`src/rtl/regbank_pkg.sv`:
```
// Shared constants and enums for the register-bank arbiter and its dump sequencer.
package regbank_pkg;

  localparam int NREGS_DEF = 8;
  localparam int DW_DEF    = 16;
  localparam int AW_DEF    = 3;

  typedef enum logic [1:0] {ARB, DUMP, FLUSH} state_e;
  typedef enum logic {REQ_CPU, REQ_DBG} req_e;

endpackage

```
`src/rtl/regbank_dump_seq.sv`:
```
// Dump sequencer: walks r0..r(NREGS-1) on the bank read port and streams the contents out.
module regbank_dump_seq
  import regbank_pkg::*;
#(
  parameter int NREGS = NREGS_DEF,
  parameter int DW    = DW_DEF,
  parameter int AW    = AW_DEF
) (
  input  logic          clk,
  input  logic          rst,
  input  logic          dump_start,
  input  logic [DW-1:0] rb_rdata,
  output logic          arb_idle,
  output logic          seq_rd,
  output logic [AW-1:0] seq_addr,
  output logic          dump_busy,
  output logic          dump_valid,
  output logic [AW-1:0] dump_idx,
  output logic [DW-1:0] dump_data
);

  localparam logic [AW-1:0] LAST = AW'(NREGS - 1);

  state_e        state_q, state_d;
  logic [AW-1:0] cnt_q, cnt_d;

  always_ff @(posedge clk) begin
    if (!rst) begin
      state_q    <= ARB;
      cnt_q      <= '0;
      dump_valid <= 1'b0;
      dump_idx   <= '0;
      dump_data  <= '0;
    end else begin
      state_q    <= state_d;
      cnt_q      <= cnt_d;
      dump_valid <= (state_q == DUMP);
      if (state_q == DUMP) begin
        dump_idx  <= cnt_q;
        dump_data <= rb_rdata;
      end
    end
  end

  // The last entry is read in DUMP and surfaces during FLUSH.
  always_comb begin
    state_d = state_q;
    cnt_d   = cnt_q;
    case (state_q)
      ARB:   if (dump_start) state_d = DUMP;
      DUMP: begin
        if (cnt_q == LAST) state_d = FLUSH;
        else               cnt_d   = cnt_q + 1'b1;
      end
      FLUSH: begin
        cnt_d   = '0;
        state_d = ARB;
      end
      default: state_d = ARB;
    endcase
  end

  assign arb_idle  = (state_q == ARB);
  assign seq_rd    = (state_q == DUMP);
  assign seq_addr  = cnt_q;
  assign dump_busy = (state_q == DUMP) || (state_q == FLUSH);

endmodule

```
`src/rtl/regbank_arbiter.sv`:
```
// Arbitrates the single-port register bank between CPU and debug port, plus a bank dump.
// Build option REGBANK_CPU_PRIORITY_EN: CPU wins every tie instead of round-robin.
module regbank_arbiter
  import regbank_pkg::*;
#(
  parameter int NREGS = NREGS_DEF,
  parameter int DW    = DW_DEF,
  parameter int AW    = AW_DEF
) (
  input  logic          clk,
  input  logic          rst,
  input  logic          cpu_req,
  input  logic          cpu_we,
  input  logic [AW-1:0] cpu_addr,
  input  logic [DW-1:0] cpu_wdata,
  output logic          cpu_gnt,
  output logic          cpu_rvalid,
  output logic [DW-1:0] cpu_rdata,
  input  logic          dbg_req,
  input  logic          dbg_we,
  input  logic [AW-1:0] dbg_addr,
  input  logic [DW-1:0] dbg_wdata,
  output logic          dbg_gnt,
  output logic          dbg_rvalid,
  output logic [DW-1:0] dbg_rdata,
  input  logic          dump_start,
  output logic          dump_busy,
  output logic          dump_valid,
  output logic [AW-1:0] dump_idx,
  output logic [DW-1:0] dump_data,
  output logic          rb_we,
  output logic [AW-1:0] rb_addr,
  output logic [DW-1:0] rb_wdata,
  input  logic [DW-1:0] rb_rdata
);

  logic          arb_idle;
  logic          seq_rd;
  logic [AW-1:0] seq_addr;
  logic          arb_en;

  regbank_dump_seq #(
    .NREGS(NREGS),
    .DW   (DW),
    .AW   (AW)
  ) u_dump_seq (
    .clk       (clk),
    .rst       (rst),
    .dump_start(dump_start),
    .rb_rdata  (rb_rdata),
    .arb_idle  (arb_idle),
    .seq_rd    (seq_rd),
    .seq_addr  (seq_addr),
    .dump_busy (dump_busy),
    .dump_valid(dump_valid),
    .dump_idx  (dump_idx),
    .dump_data (dump_data)
  );

  // Grants are suppressed while reset is asserted so no access slips into a reset cycle.
  assign arb_en = rst & arb_idle;

`ifdef REGBANK_CPU_PRIORITY_EN
  assign cpu_gnt = arb_en & cpu_req;
  assign dbg_gnt = arb_en & dbg_req & ~cpu_req;
`else
  req_e last_winner;
  logic cpu_wins;

  assign cpu_wins = cpu_req & (~dbg_req | (last_winner == REQ_DBG));
  assign cpu_gnt  = arb_en & cpu_wins;
  assign dbg_gnt  = arb_en & dbg_req & ~cpu_wins;

  always_ff @(posedge clk) begin
    if (!rst)         last_winner <= REQ_DBG;
    else if (cpu_gnt) last_winner <= REQ_CPU;
    else if (dbg_gnt) last_winner <= REQ_DBG;
  end
`endif

  always_comb begin
    rb_we    = 1'b0;
    rb_addr  = '0;
    rb_wdata = '0;
    if (cpu_gnt) begin
      rb_we    = cpu_we;
      rb_addr  = cpu_addr;
      rb_wdata = cpu_wdata;
    end else if (dbg_gnt) begin
      rb_we    = dbg_we;
      rb_addr  = dbg_addr;
      rb_wdata = dbg_wdata;
    end else if (rst && seq_rd) begin
      rb_addr = seq_addr;
    end
  end

  always_ff @(posedge clk) begin
    if (!rst) begin
      cpu_rvalid <= 1'b0;
      cpu_rdata  <= '0;
      dbg_rvalid <= 1'b0;
      dbg_rdata  <= '0;
    end else begin
      cpu_rvalid <= cpu_gnt & ~cpu_we;
      dbg_rvalid <= dbg_gnt & ~dbg_we;
      if (cpu_gnt && !cpu_we) cpu_rdata <= rb_rdata;
      if (dbg_gnt && !dbg_we) dbg_rdata <= rb_rdata;
    end
  end

endmodule

```
`config.mk`:
```
export PLATFORM = ihp-sg13g2
export DESIGN_NAME = regbank_arbiter
export DESIGN_NICKNAME = d
export VERILOG_FILES = /design/src/rtl/regbank_pkg.sv /design/src/rtl/regbank_dump_seq.sv /design/src/rtl/regbank_arbiter.sv
export SDC_FILE = /design/constraint.sdc
export NUM_CORES = 1
export LEC_CHECK = 0
export CAP_MARGIN = 20
export CORE_ASPECT_RATIO = 2
export CORE_MARGIN = 18
export CORE_UTILIZATION = 50
export DETAILED_ROUTE_END_ITERATION = 6
export DONT_BUFFER_PORTS = 1
export GPL_ROUTABILITY_DRIVEN = 0
export HOLD_SLACK_MARGIN = 0.1
export PLACE_DENSITY = 0.68
export SETUP_SLACK_MARGIN = 0.02
export SYNTH_ARGS = -nofsm -noshare
export SYNTH_HDL_FRONTEND = slang
export SYNTH_SLANG_ARGS = --single-unit
```
`constraint.sdc`:
```
create_clock -name clk -period 2.9 [get_ports clk]
set_clock_uncertainty 0.15 [all_clocks]
set_input_delay 0.435 -clock clk [delete_from_list [all_inputs] [get_ports clk]]
set_output_delay 0.435 -clock clk [all_outputs]
set_load 0.005 [all_outputs]
```
# --- Word level (Yosys, flattened, before mapping) ---
# Cells that the tools add are included.
totals:
  regBits: 60
  out_inout_bits: 77
  wordCells: 54
op_classes:
  muxes: 14
  addsub: 1
  n_reduce_logical: 11
  n_eq_ne: 6
  n_bitwise: 12
ops:
  columns: ["operator", "count"]
  rows:
  - ["$mux W16", 2]
  - ["$mux W3", 4]
  - ["$and A1 B1 Y1", 7]
  - ["$pmux W3 S2", 1]
  - ["$mux W1", 4]
  - ["$mux W2", 2]
  - ["$ne A2 B2 Y1 const B", 2]
  - ["$not A1 Y1", 4]
  - ["$pmux W2 S2", 1]
  - ["$reduce_and A2 Y1", 2]
  - ["$reduce_bool A2 Y1", 2]
  - ["$add A3 B1 Y3 const B", 1]
  - ["$eq A3 B3 Y1 const B", 1]
  - ["$logic_and A1 B1 Y1", 3]
  - ["$eq A2 B1 Y1 const B", 1]
  - ["$eq A2 B2 Y1 const B", 1]
  - ["$logic_not A1 Y1", 2]
  - ["$logic_not A2 Y1", 1]
  - ["$ne A2 B1 Y1 const B", 1]
  - ["$logic_or A1 B1 Y1", 1]
  - ["$or A1 B1 Y1", 1]

# --- Longest topological paths before layout ---
# Gate-level depths: netlist of the first run.
depth:
  word_depth: 7
  depth_mapped: 7

# --- Cells and area by module ---
# A second synthesis of the first run with hierarchy kept.
unflattened:
  cells_unflattened: 308
  hier_area_um2: 5806.1
modules_own_cells:
  columns: ["module", "cells_per_inst", "instances", "area_each_um2", "seq_area_each_um2"]
  rows:
  - ["regbank_arbiter", 193, 1, 3541.7, 1714.6]
  - ["regbank_dump_seq", 115, 1, 2264.4, 1224.7]

# --- Least setup slack after synthesis of the first run ---
# No wires, ideal clock.
synth_timing:
  kind: "in2out"
  startpoint: "in rst"
  endpoint: "out rb_addr[1]"
  t_arrival_ps: 962
  path_buffers: 3
  path_stages: 6
  path_slack_ps: 1353
  cell_sequence: "buf_2 > and4_1 > buf_8 > buf_16 > a22oi_1 > nand2_1"
synth_via:
  elab_chain_len: 5
  elab_cells_between_ends: 8
  classes_between: "mux (3); bitwise (4); reduce/logical (1)"
synth_lines:
  columns: ["item", "line_no", "text"]
  rows:
  - ["start, declared", "regbank_arbiter.sv:11", "input logic rst,"]
  - ["$and A1 B1 Y1", "regbank_arbiter.sv:61", "assign arb_en = rst & arb_idle;"]
  - ["$and A1 B1 Y1 (2 in a row)", "regbank_arbiter.sv:72", "assign dbg_gnt = arb_en & dbg_req & ~cpu_wins;"]
  - ["$mux W3", "regbank_arbiter.sv:89", "end else if (dbg_gnt) begin"]
  - ["$mux W3 *", "regbank_arbiter.sv:85", "if (cpu_gnt) begin"]
  - ["end, declared", "regbank_arbiter.sv:32", "output logic [AW-1:0] rb_addr,"]
# Mark *: on every way between the ends. The rest lies on a longest branch, timed or not.

# --- Final worst setup path of the first run ---
layout_timing:
  startpoint: "reg u_dump_seq.state_q[1]"
  endpoint: "out rb_wdata[7]"
layout_via:
  elab_cells_between_ends: 7
  classes_between: "mux (2); bitwise (4); reduce/logical (1)"
layout_rtl:
  columns: ["item", "line_no", "text"]
  rows:
  - ["start, declared", "regbank_dump_seq.sv:24", "state_e state_q, state_d;"]
  - ["start signal, assigned", "regbank_dump_seq.sv:35", "state_q <= state_d;"]
  - ["$logic_not A2 Y1", "regbank_dump_seq.sv:63", "assign arb_idle = (state_q == ARB);"]
  - ["$and A1 B1 Y1", "regbank_arbiter.sv:61", null]
  - ["$and A1 B1 Y1", "regbank_arbiter.sv:71", "assign cpu_gnt = arb_en & cpu_wins;"]
  - ["named net cpu_gnt", "regbank_arbiter.sv:16", "output logic cpu_gnt,"]
  - ["$mux W16", "regbank_arbiter.sv:85", null]
  - ["end, declared", "regbank_arbiter.sv:33", "output logic [DW-1:0] rb_wdata,"]
# The timed path passes the listed nets, and every way through them passes these cells.

==> flow_summary.yaml, run 1 <==
sta:
  rsz0062_at_grt: "no"
  setup_viol: 0
  relSlewSlack_pct: 88.1
  worst_pin_slew_ns: 0.298
  drv_slew: 0
  final.period_utilization_pct: 66.6
  period_minus_slack_ns: 1.93
  setup_slack_ns: 0.970
  finalSetupTns_ns: 0
  fmax_mhz: 518
  hold_violations: 0
  fanout_violations: 1
clock_network:
  htree_levels: 4
  cts_max_path_buffers: 2
  clock_sinks: 60
  root_buffer: "buf_8"
  postCtsSetupBuffers: 0
  clk_pin_slew_ns: 0.03
  ctsHoldBuffers: 16
  cts_tree: "done"
  ctsResizeCount: 0
  cts_buffers: 17
  clock_latency_ns: 0.29
logic_synthesis:
  synth_seq_cells: 60
  synth.avg_cell_area_um2: 16.9
  synth_area_um2: 5360
  seq_area_frac_synth_pct: 54.8
  synth_area_leaders: "dfrbpq_1 55%, nand2_1 15%, o21ai_1 6.1%, buf_8 4.8%, a22oi_1 4.0%"
  netlist_instances: 317
  synth_top_cell_area_share_pct: 54.8
  synth.distinct_cells: 22
  ys_warn_count: 1
  yosysTopAreaCell: "dfrbpq_1"
job:
  drv_cap: 0
grt:
  grt_usage_pct: 8.49
  grt_pass1_vias: 2339
  grt_pass1_wl_mm: 17.7
  grt_max_degree: 40
  antenna_found_initial: 0
  overflow: 0
route:
  routed_wl_mm: 12.0
  drt_iter0_drc: 152
  vias: 2406
  drt-pass1-iter-count: 4
  routed_via_density: 5.83
  wire_per_inst_um: 29.1
  drc: 0
  ant_nets: 0
worst_setup_path:
  path_class: "reg -> out"
  r2r_cells: 7
  crit_fanout: 8
  crit_arrival_ns: 1.35
  r2r_slack_ns: 1.27
  crit_required_ns: 2.32
  end_kind: "output pin"
  start_kind: "register"
placement:
  port_buffers: 0
  postPlaceCellArea_um2: 5420
  place_ws_ns: 1.15
  hpwl_mm: 9.21
die:
  die_w_um: 109
  dieArea_um2: 19900
  core_um2: 10500
  io_pins: 138
  nWellTaps: 0
  die_h_um: 182
  num_rows: 38
  start_util_pct: 51.2
hold_path:
  hold_path_class: "in -> reg"
  worstHoldPathCells: 2
layout:
  syn2layout_area_growth_pct: 21.8
  layout_common_cells: "110 x nand2_1, 60 x dfrbpq_1, 60 x tiehi"
  design_area_um2: 6530
  nNetsFinal: 472
  finish.utilization_pct: 62.3
  drive_above_1_share_pct: 4.84
  final_common_cell: "nand2_1"
  diodes: 0
power:
  powerDensity_nw_per_um2: 368
  combinationalPowerShare_pct: 4.1
  p_sw_w: 0.000371
  switching_share_pct: 15.4
  p_leak_nw: 290
  vdd_drop_max_mv: 4.06
  seqPwrFrac_pct: 49.3
  power.share.clock_pct: 46.7
  internal_power_w: 0.00203
outcome:
  violations: "max-fanout violations"
  status: "finished with violations"
## path summary, 6_finish.rpt
| kind | startpoint | endpoint |
|---|---|---|
| max | u_dump_seq.state_q[1] | rb_wdata[7] |
| max reg2reg | u_dump_seq.state_q[1] | dbg_rdata[8] |
| min | rb_rdata[5] | dbg_rdata[5] |
| min reg2reg | dbg_rdata[2] | dbg_rdata[2] |
## flip-flops by register name (all words and copies together), names as in the netlist
register	cells
u_dump_seq.dump_valid	1
dbg_rvalid	1
last_winner	1
u_dump_seq.seq_addr	3
cpu_rdata	16
cpu_rvalid	1
u_dump_seq.dump_data	16
u_dump_seq.dump_idx	3
dbg_rdata	16
u_dump_seq.state_q	2
## per-stage QoR
stage | power, W | std cells | hold slack (ns)
after floorplan | 0.00127 | 376 | 0.130
after global placement | 0.00126 | 371 | 0.151
after detailed placement | 0.00127 | 371 | 0.157
after CTS | 0.00240 | 408 | 0.100
after global routing | 0.00246 | 413 | 0.101
final | 0.00240 | 413 | 0.106
## cell families (layout without fill, tap and decap cells)
group                     after synthesis  in the layout  share of synthesized area [%]
DFF                                    60             60                           54.8
buffers and inverters                  44             81                           11.7
AOI/OAI and AO/OA                      80             80                           14.3
other                                   1             60                          0.135
and+or+nand+nor                       131            131                           18.8
xor gates and xnor gates                1              1                          0.271
## power by group through the flow
stage | Sequential (W) | Combinational (W) | Clock, W
2_1_floorplan | 0.00118 | 0.0000841 | 0
3_3_place_gp | 0.00119 | 0.0000711 | 0
3_5_place_dp | 0.00119 | 0.0000738 | 0
4_1_cts | 0.00118 | 0.0000908 | 0.00113
5_1_grt | 0.00119 | 0.000110 | 0.00117
6_report | 0.00118 | 0.0000973 | 0.00112
## area by class of cell
type | count | area [um2]
Multi-Input combinational cell | 212 | 1790
Inverter | 19 | 103
Timing Repair Buffer | 41 | 492
Tie cell | 60 | 435
Fill cell | 522 | 3950
Clock inverter | 4 | 21.8
Clock buffer | 17 | 749
Sequential cell | 60 | 2940
## cells in the mapped netlist, drive strengths merged
| master | number |
|---|---|
| or2 | 1 |
| buf | 25 |
| o21ai | 36 |
| inv | 19 |
| nand4 | 1 |
| tiehi | 1 |
| a21o | 2 |
| a22oi | 20 |
| nor3 | 3 |
| nand2 | 110 |
| a21oi | 22 |
| dfrbpq | 60 |
| nor2b | 4 |
| nand2b | 2 |
| xor2 | 1 |
| nand3 | 1 |
| nor2 | 5 |
| and4 | 4 |
## routing by layer
metal	up-vias	GRT usage, %	routed length [um]
Metal3	55	11.9	5010
Metal1	1222	-	-
Metal2	1127	23.7	6760
Metal4	2	0	257
Metal5	-	0	3
## critical path, stage by stage (launching register included)
cell,delay [ns]
dfrbpq_1,0.23
nor2_2,0.14
and4_1,0.28
buf_1,0.20
a22oi_1,0.13
inv_1,0.07
No activity file was read; power rests on OpenSTA's default activity.
==> inputs of run 2 (changes only) <==
==> constraint.sdc (replaced) <==
create_clock -name clk -period 2 [get_ports clk]
set_clock_uncertainty 0.15 [all_clocks]
set_input_delay 0.3 -clock clk [delete_from_list [all_inputs] [get_ports clk]]
set_output_delay 0.3 -clock clk [all_outputs]
set_load 0.005 [all_outputs]
==> run 2 against run 1 <==
  * The flow still finishes with violations (max-fanout violations)
  * Setup slack got worse by 0.81 ns
  * Total power up 46%
  * Register-to-register slack worse by 1.1 ns
  * Largest cell class unchanged
  * Clock power up 46%
  * Sequential cell count is the same
==> flow_summary.yaml, run 2 (synthesis results as in run 1) <==
outcome:
  status: "finished with violations"
  violations: "max-fanout violations"
sta:
  drv_slew: 0
  relSlewSlack_pct: 90.0
  hold_violations: 0
  final.period_utilization_pct: 92.1
  finalSetupTns_ns: 0
  period_minus_slack_ns: 1.84
  fanout_violations: 1
  rsz0062_at_grt: "no"
  worst_pin_slew_ns: 0.251
  hold_slack_ns: 0.134
  setup_viol: 0
  fmax_mhz: 543
power:
  p_leak_nw: 281
  vdd_drop_max_mv: 19.7
  p_total_w: 0.00351
  powerDensity_nw_per_um2: 512
worst_setup_path:
  crit_required_ns: 1.55
  r2r-end: "dbg_rdata[6]"
  crit_path_cell_trace: "dlygate4sd3_1, buf_1, buf_2, inv_1, nor2_2, nand2_1, nand2_1"
  slowest_stage: "dlygate4sd3_1"
  crit_fanout: 23
  cp_top_family: "buffers and inverters"
  worst-path-buf-inv: 4
  slowest_delay_ns: 0.38
  end_kind: "output pin"
  r2r_slack_ns: 0.21
  timing.rr.start: "u_dump_seq.state_q[1]"
  r2r_cells: 7
  crit_arrival_ns: 1.39
  critical_path_depth: 7
  crit_path_frequent_cell: "nand2_1"
  path_class: "in -> out"
  start_kind: "primary input"
placement:
  port_buffers: 0
  hpwl_mm: 9.26
die:
  num_rows: 38
  io_pins: 138
  die_h_um: 182
  nWellTaps: 0
  die_w_um: 109
  dieArea_um2: 19900
  core_um2: 10500
  start_util_pct: 51.2
clock_network:
  clock_latency_ns: 0.29
  root_buffer: "buf_8"
  cts_tree: "done"
  cts_max_path_buffers: 2
  cts_buffers: 17
  clk_pin_slew_ns: 0.03
  htree_levels: 4
  clock_sinks: 60
  postCtsSetupBuffers: 0
layout:
  num-fill-cells: 481
  final_common_cell: "nand2_1"
  syn2layout_area_growth_pct: 27.8
  diodes: 0
  nNetsFinal: 495
  seqCellArea_um2: 2940
  drive_above_1_share_pct: 4.82
  largestRegisters: "cpu_rdata x16, dbg_rdata x16, u_dump_seq.dump_data x16"
  layout_common_cells: "110 x nand2_1, 60 x dfrbpq_1, 60 x tiehi"
  multi_input_comb_area_um2: 1790
grt:
  grt_pass1_wl_mm: 19.9
  grt_pass1_vias: 2554
  antenna_found_initial: 0
  grt_usage_pct: 9.53
  overflow: 0
  grt_max_degree: 24
hold_path:
  hold_path_class: "in -> reg"
  holdPathEnd: "dbg_rdata[14]"
  worstHoldPathCells: 3
  hold_start: "dbg_req"
route:
  wire_per_inst_um: 30.1
  drt-pass1-iter-count: 4
  drc: 0
  ant_nets: 0
  vias: 2582
  routed_wl_mm: 13.1
  drt_iter0_drc: 190
  routed_via_density: 5.92
job:
  drv_cap: 0
[run 2: cell count changes in the layout (fill, tap and decap cells not counted), sizes merged]
| cell | delta |
|---|---|
| buf | +6 |
| dlygate4sd3 | +17 |
[run 2: area by class of cell]
| class | instances | area share (%) |
|---|---|---|
| multi-input cells | 212 | 26.2 |
| repair buffers | 64 | 11.9 |
| inverters | 19 | 1.51 |
| tie cells | 60 | 6.35 |
| flip-flops and latches | 60 | 42.9 |
| clock buffers | 17 | 10.9 |
| clock inverters | 4 | 0.318 |
[run 2: how the worst max path moves through the flow]
stage                     startpoint         end  slack [ns]
2_1_floorplan                    rst  rb_addr[1]        0.72
3_3_place_gp   u_dump_seq.state_q[1]       rb_we        0.59
3_5_place_dp   u_dump_seq.state_q[1]  rb_addr[0]        0.54
4_1_cts                          rst  rb_addr[2]        0.03
5_1_grt                          rst  rb_addr[2]        0.03
6_report                         rst  rb_addr[2]        0.16
[run 2: through the flow]
| step | instances | worst slack [ns] | cell area (um2) | util [%] |
|---|---|---|---|---|
| after floorplan | 376 | 0.723 | 5790 | - |
| after global placement | 374 | 0.586 | 5440 | 51.9 |
| after detailed placement | 374 | 0.539 | 5440 | 51.9 |
| after CTS | 433 | 0.0331 | 6830 | 65.2 |
| after global routing | 436 | 0.0294 | 6860 | 65.4 |
| final | 436 | 0.158 | 6860 | 65.4 |
[run 2: metal layers]
layer | routed length (um) | share of wire [%] | vias to the layer above | track usage (%)
Metal5 | 0 | 0 | - | 0
Metal4 | 677 | 5.2 | 0 | 0.241
Metal3 | 5080 | 39 | 105 | 12.2
Metal2 | 7370 | 56 | 1206 | 27.9
Metal1 | - | - | 1271 | -
[run 2: what timing repair did]
action                                  in CTS  in global routing
resized for setup                            0                  2
endpoints found under the setup margin       0                  3
hold buffers                                38                  0
endpoints found under the hold margin       53                  0
[run 2: worst min-delay path: stages]
cell	delay, ns
and4_1	0.13
nand2_1	0.07
o21ai_1	0.04
[run 2: where the power goes]
part / switching (W) / internal [W]
Combinational: 0.0000952 / 0.0000691
Clock: 0.000433 / 0.00120
Sequential: 0.0000284 / 0.00169
==> inputs of run 3 (changes only) <==
--- a/config.mk
+++ b/config.mk
@@ -6,14 +6,16 @@
 export NUM_CORES = 1
 export LEC_CHECK = 0
 export CAP_MARGIN = 20
+export CELL_PAD_IN_SITES_DETAIL_PLACEMENT = 0
+export CELL_PAD_IN_SITES_GLOBAL_PLACEMENT = 1
 export CORE_ASPECT_RATIO = 2
 export CORE_MARGIN = 18
-export CORE_UTILIZATION = 50
+export CORE_UTILIZATION = 47
 export DETAILED_ROUTE_END_ITERATION = 6
 export DONT_BUFFER_PORTS = 1
 export GPL_ROUTABILITY_DRIVEN = 0
 export HOLD_SLACK_MARGIN = 0.1
-export PLACE_DENSITY = 0.68
+export PLACE_DENSITY_LB_ADDON = 0.1
 export SETUP_SLACK_MARGIN = 0.02
 export SYNTH_ARGS = -nofsm -noshare
 export SYNTH_HDL_FRONTEND = slang
==> run 3 against run 2 <==
  * The run still ends with max-fanout violations unresolved
  * Clock power about the same
  * Via count decreased by 7.1%
  * Die area increased by 4.7%
  * Core utilization shrank 3.7 points
  * Non-clock buffer count fell by 5
  * Total power decreased by 0.16%
  * Clock-buffer cell count did not move
  * Worst hold slack improved by 0.017 ns
  * Critical endpoint unchanged
==> flow_summary.yaml, run 3 (synthesis results as in run 1) <==
layout:
  finish.utilization_pct: 61.7
  drive_above_1_share_pct: 5.80
  seqCellArea_um2: 2940
  diodes: 0
  layout_common_cells: "110 x nand2_1, 60 x dfrbpq_1, 60 x tiehi"
  syn2layout_area_growth_pct: 27.0
  largestRegisters: "cpu_rdata x16, dbg_rdata x16, u_dump_seq.dump_data x16"
  nNetsFinal: 490
  num-fill-cells: 554
  final_common_cell: "nand2_1"
  multi_input_comb_area_um2: 1790
clock_network:
  cts_tree: "done"
  cts_max_path_buffers: 2
  cts_buffers: 17
  postCtsSetupBuffers: 0
  clock_latency_ns: 0.29
  clk_pin_slew_ns: 0.03
  htree_levels: 4
  root_buffer: "buf_8"
  clock_sinks: 60
route:
  wire_per_inst_um: 28.4
  routed_via_density: 5.57
  ant_nets: 0
  drc: 0
  routed_wl_mm: 12.3
  vias: 2399
  drt_iter0_drc: 103
  drt-pass1-iter-count: 4
placement:
  port_buffers: 0
  hpwl_mm: 9.35
outcome:
  violations: "max-fanout violations"
  status: "finished with violations"
grt:
  grt_pass1_wl_mm: 18.4
  overflow: 0
  grt_max_degree: 21
  grt_pass1_vias: 2532
  antenna_found_initial: 0
  grt_usage_pct: 8.50
power:
  seqPwrFrac_pct: 48.9
  switching_share_pct: 15.7
  combinationalPowerShare_pct: 4.6
  vdd_drop_max_mv: 8.99
  powerDensity_nw_per_um2: 515
  internal_power_w: 0.00296
  p_leak_nw: 313
  p_sw_w: 0.000551
  power.share.clock_pct: 46.6
sta:
  fanout_violations: 1
  rsz0062_at_grt: "no"
  finalSetupTns_ns: 0
  final.period_utilization_pct: 92.8
  period_minus_slack_ns: 1.86
  hold_violations: 0
  drv_slew: 0
  worst_pin_slew_ns: 0.236
  setup_viol: 0
  relSlewSlack_pct: 90.6
  fmax_mhz: 539
worst_setup_path:
  end_kind: "output pin"
  crit_required_ns: 1.55
  timing.rr.start: "u_dump_seq.state_q[1]"
  path_class: "in -> out"
  r2r-end: "cpu_rdata[10]"
  crit_path_cell_trace: "dlygate4sd3_1, buf_1, buf_2, inv_1, nor2_1, nand2_1, nand2_1"
  cp_top_family: "buffers and inverters"
  crit_arrival_ns: 1.41
  worst-path-buf-inv: 4
  r2r_cells: 7
  slowest_stage: "dlygate4sd3_1"
  r2r_slack_ns: 0.19
  crit_path_frequent_cell: "nand2_1"
  critical_path_depth: 7
  crit_fanout: 20
  slowest_delay_ns: 0.35
  start_kind: "primary input"
hold_path:
  hold_path_class: "in -> reg"
  hold_start: "cpu_req"
  holdPathEnd: "cpu_rdata[3]"
  worstHoldPathCells: 3
die:
  core_um2: 11000
  num_rows: 39
  die_h_um: 187
  start_util_pct: 48.6
  nWellTaps: 0
  dieArea_um2: 20900
  die_w_um: 112
  io_pins: 138
job:
  drv_cap: 0
run 3: worst register-to-register path: stages, from the launching register on:
cell and delay, ns:
dfrbpq_1 0.23, nor2_2 0.13, and4_1 0.29, buf_2 0.17, buf_1 0.18, nand2_1 0.08, o21ai_1 0.05, dlygate4sd3_1 0.41
run 3: metrics by stage:
stage	setup WS (ns)	total power, W	instances	hold WS (ns)	area (um2)
after detailed placement	0.433	0.00184	372	0.155	5440
final	0.144	0.00351	431	0.151	6810
after CTS	0.0785	0.00353	428	0.149	6780
after floorplan	0.723	0.00184	376	0.130	5790
after global placement	0.468	0.00184	372	0.151	5440
after global routing	0.0302	0.00361	431	0.165	6810
run 3: worst max-delay path by stage:
stage / start / to / slack [ns]
final: rst / rb_addr[2] / 0.14
after detailed placement: u_dump_seq.state_q[1] / rb_wdata[3] / 0.43
after global placement: u_dump_seq.state_q[1] / rb_wdata[0] / 0.47
after floorplan: rst / rb_addr[1] / 0.72
after CTS: rst / rb_addr[2] / 0.08
after global routing: rst / rb_addr[2] / 0.03
run 3: power groups by stage:
stage	logic, W	registers (W)	clock network (W)
6_report	0.000160	0.00171	0.00163
4_1_cts	0.000156	0.00172	0.00165
3_3_place_gp	0.000106	0.00173	0
3_5_place_dp	0.000108	0.00173	0
5_1_grt	0.000182	0.00172	0.00171
2_1_floorplan	0.000122	0.00172	0
run 3: area by class of cell:
cell class	count	area share [%]
inverter	19	1.52
sequential	60	43.1
timing repair buffer	59	11.3
tie	60	6.39
multi-input combinational	212	26.3
clock buffer	17	11.0
clock inverter	4	0.320
run 3: repair_timing:
action,CTS,global route
resized for setup,0,4
hold endpoints to repair,53,0
hold buffers,35,0
setup endpoints to repair,0,11
run 3: layer usage:
| metal | vias up | global-route usage, % | routed length [um] |
|---|---|---|---|
| Metal1 | 1256 | - | - |
| Metal2 | 1106 | 23.3 | 7060 |
| Metal3 | 37 | 12.2 | 5040 |
| Metal4 | 0 | 0 | 152 |
| Metal5 | - | 0 | 0 |
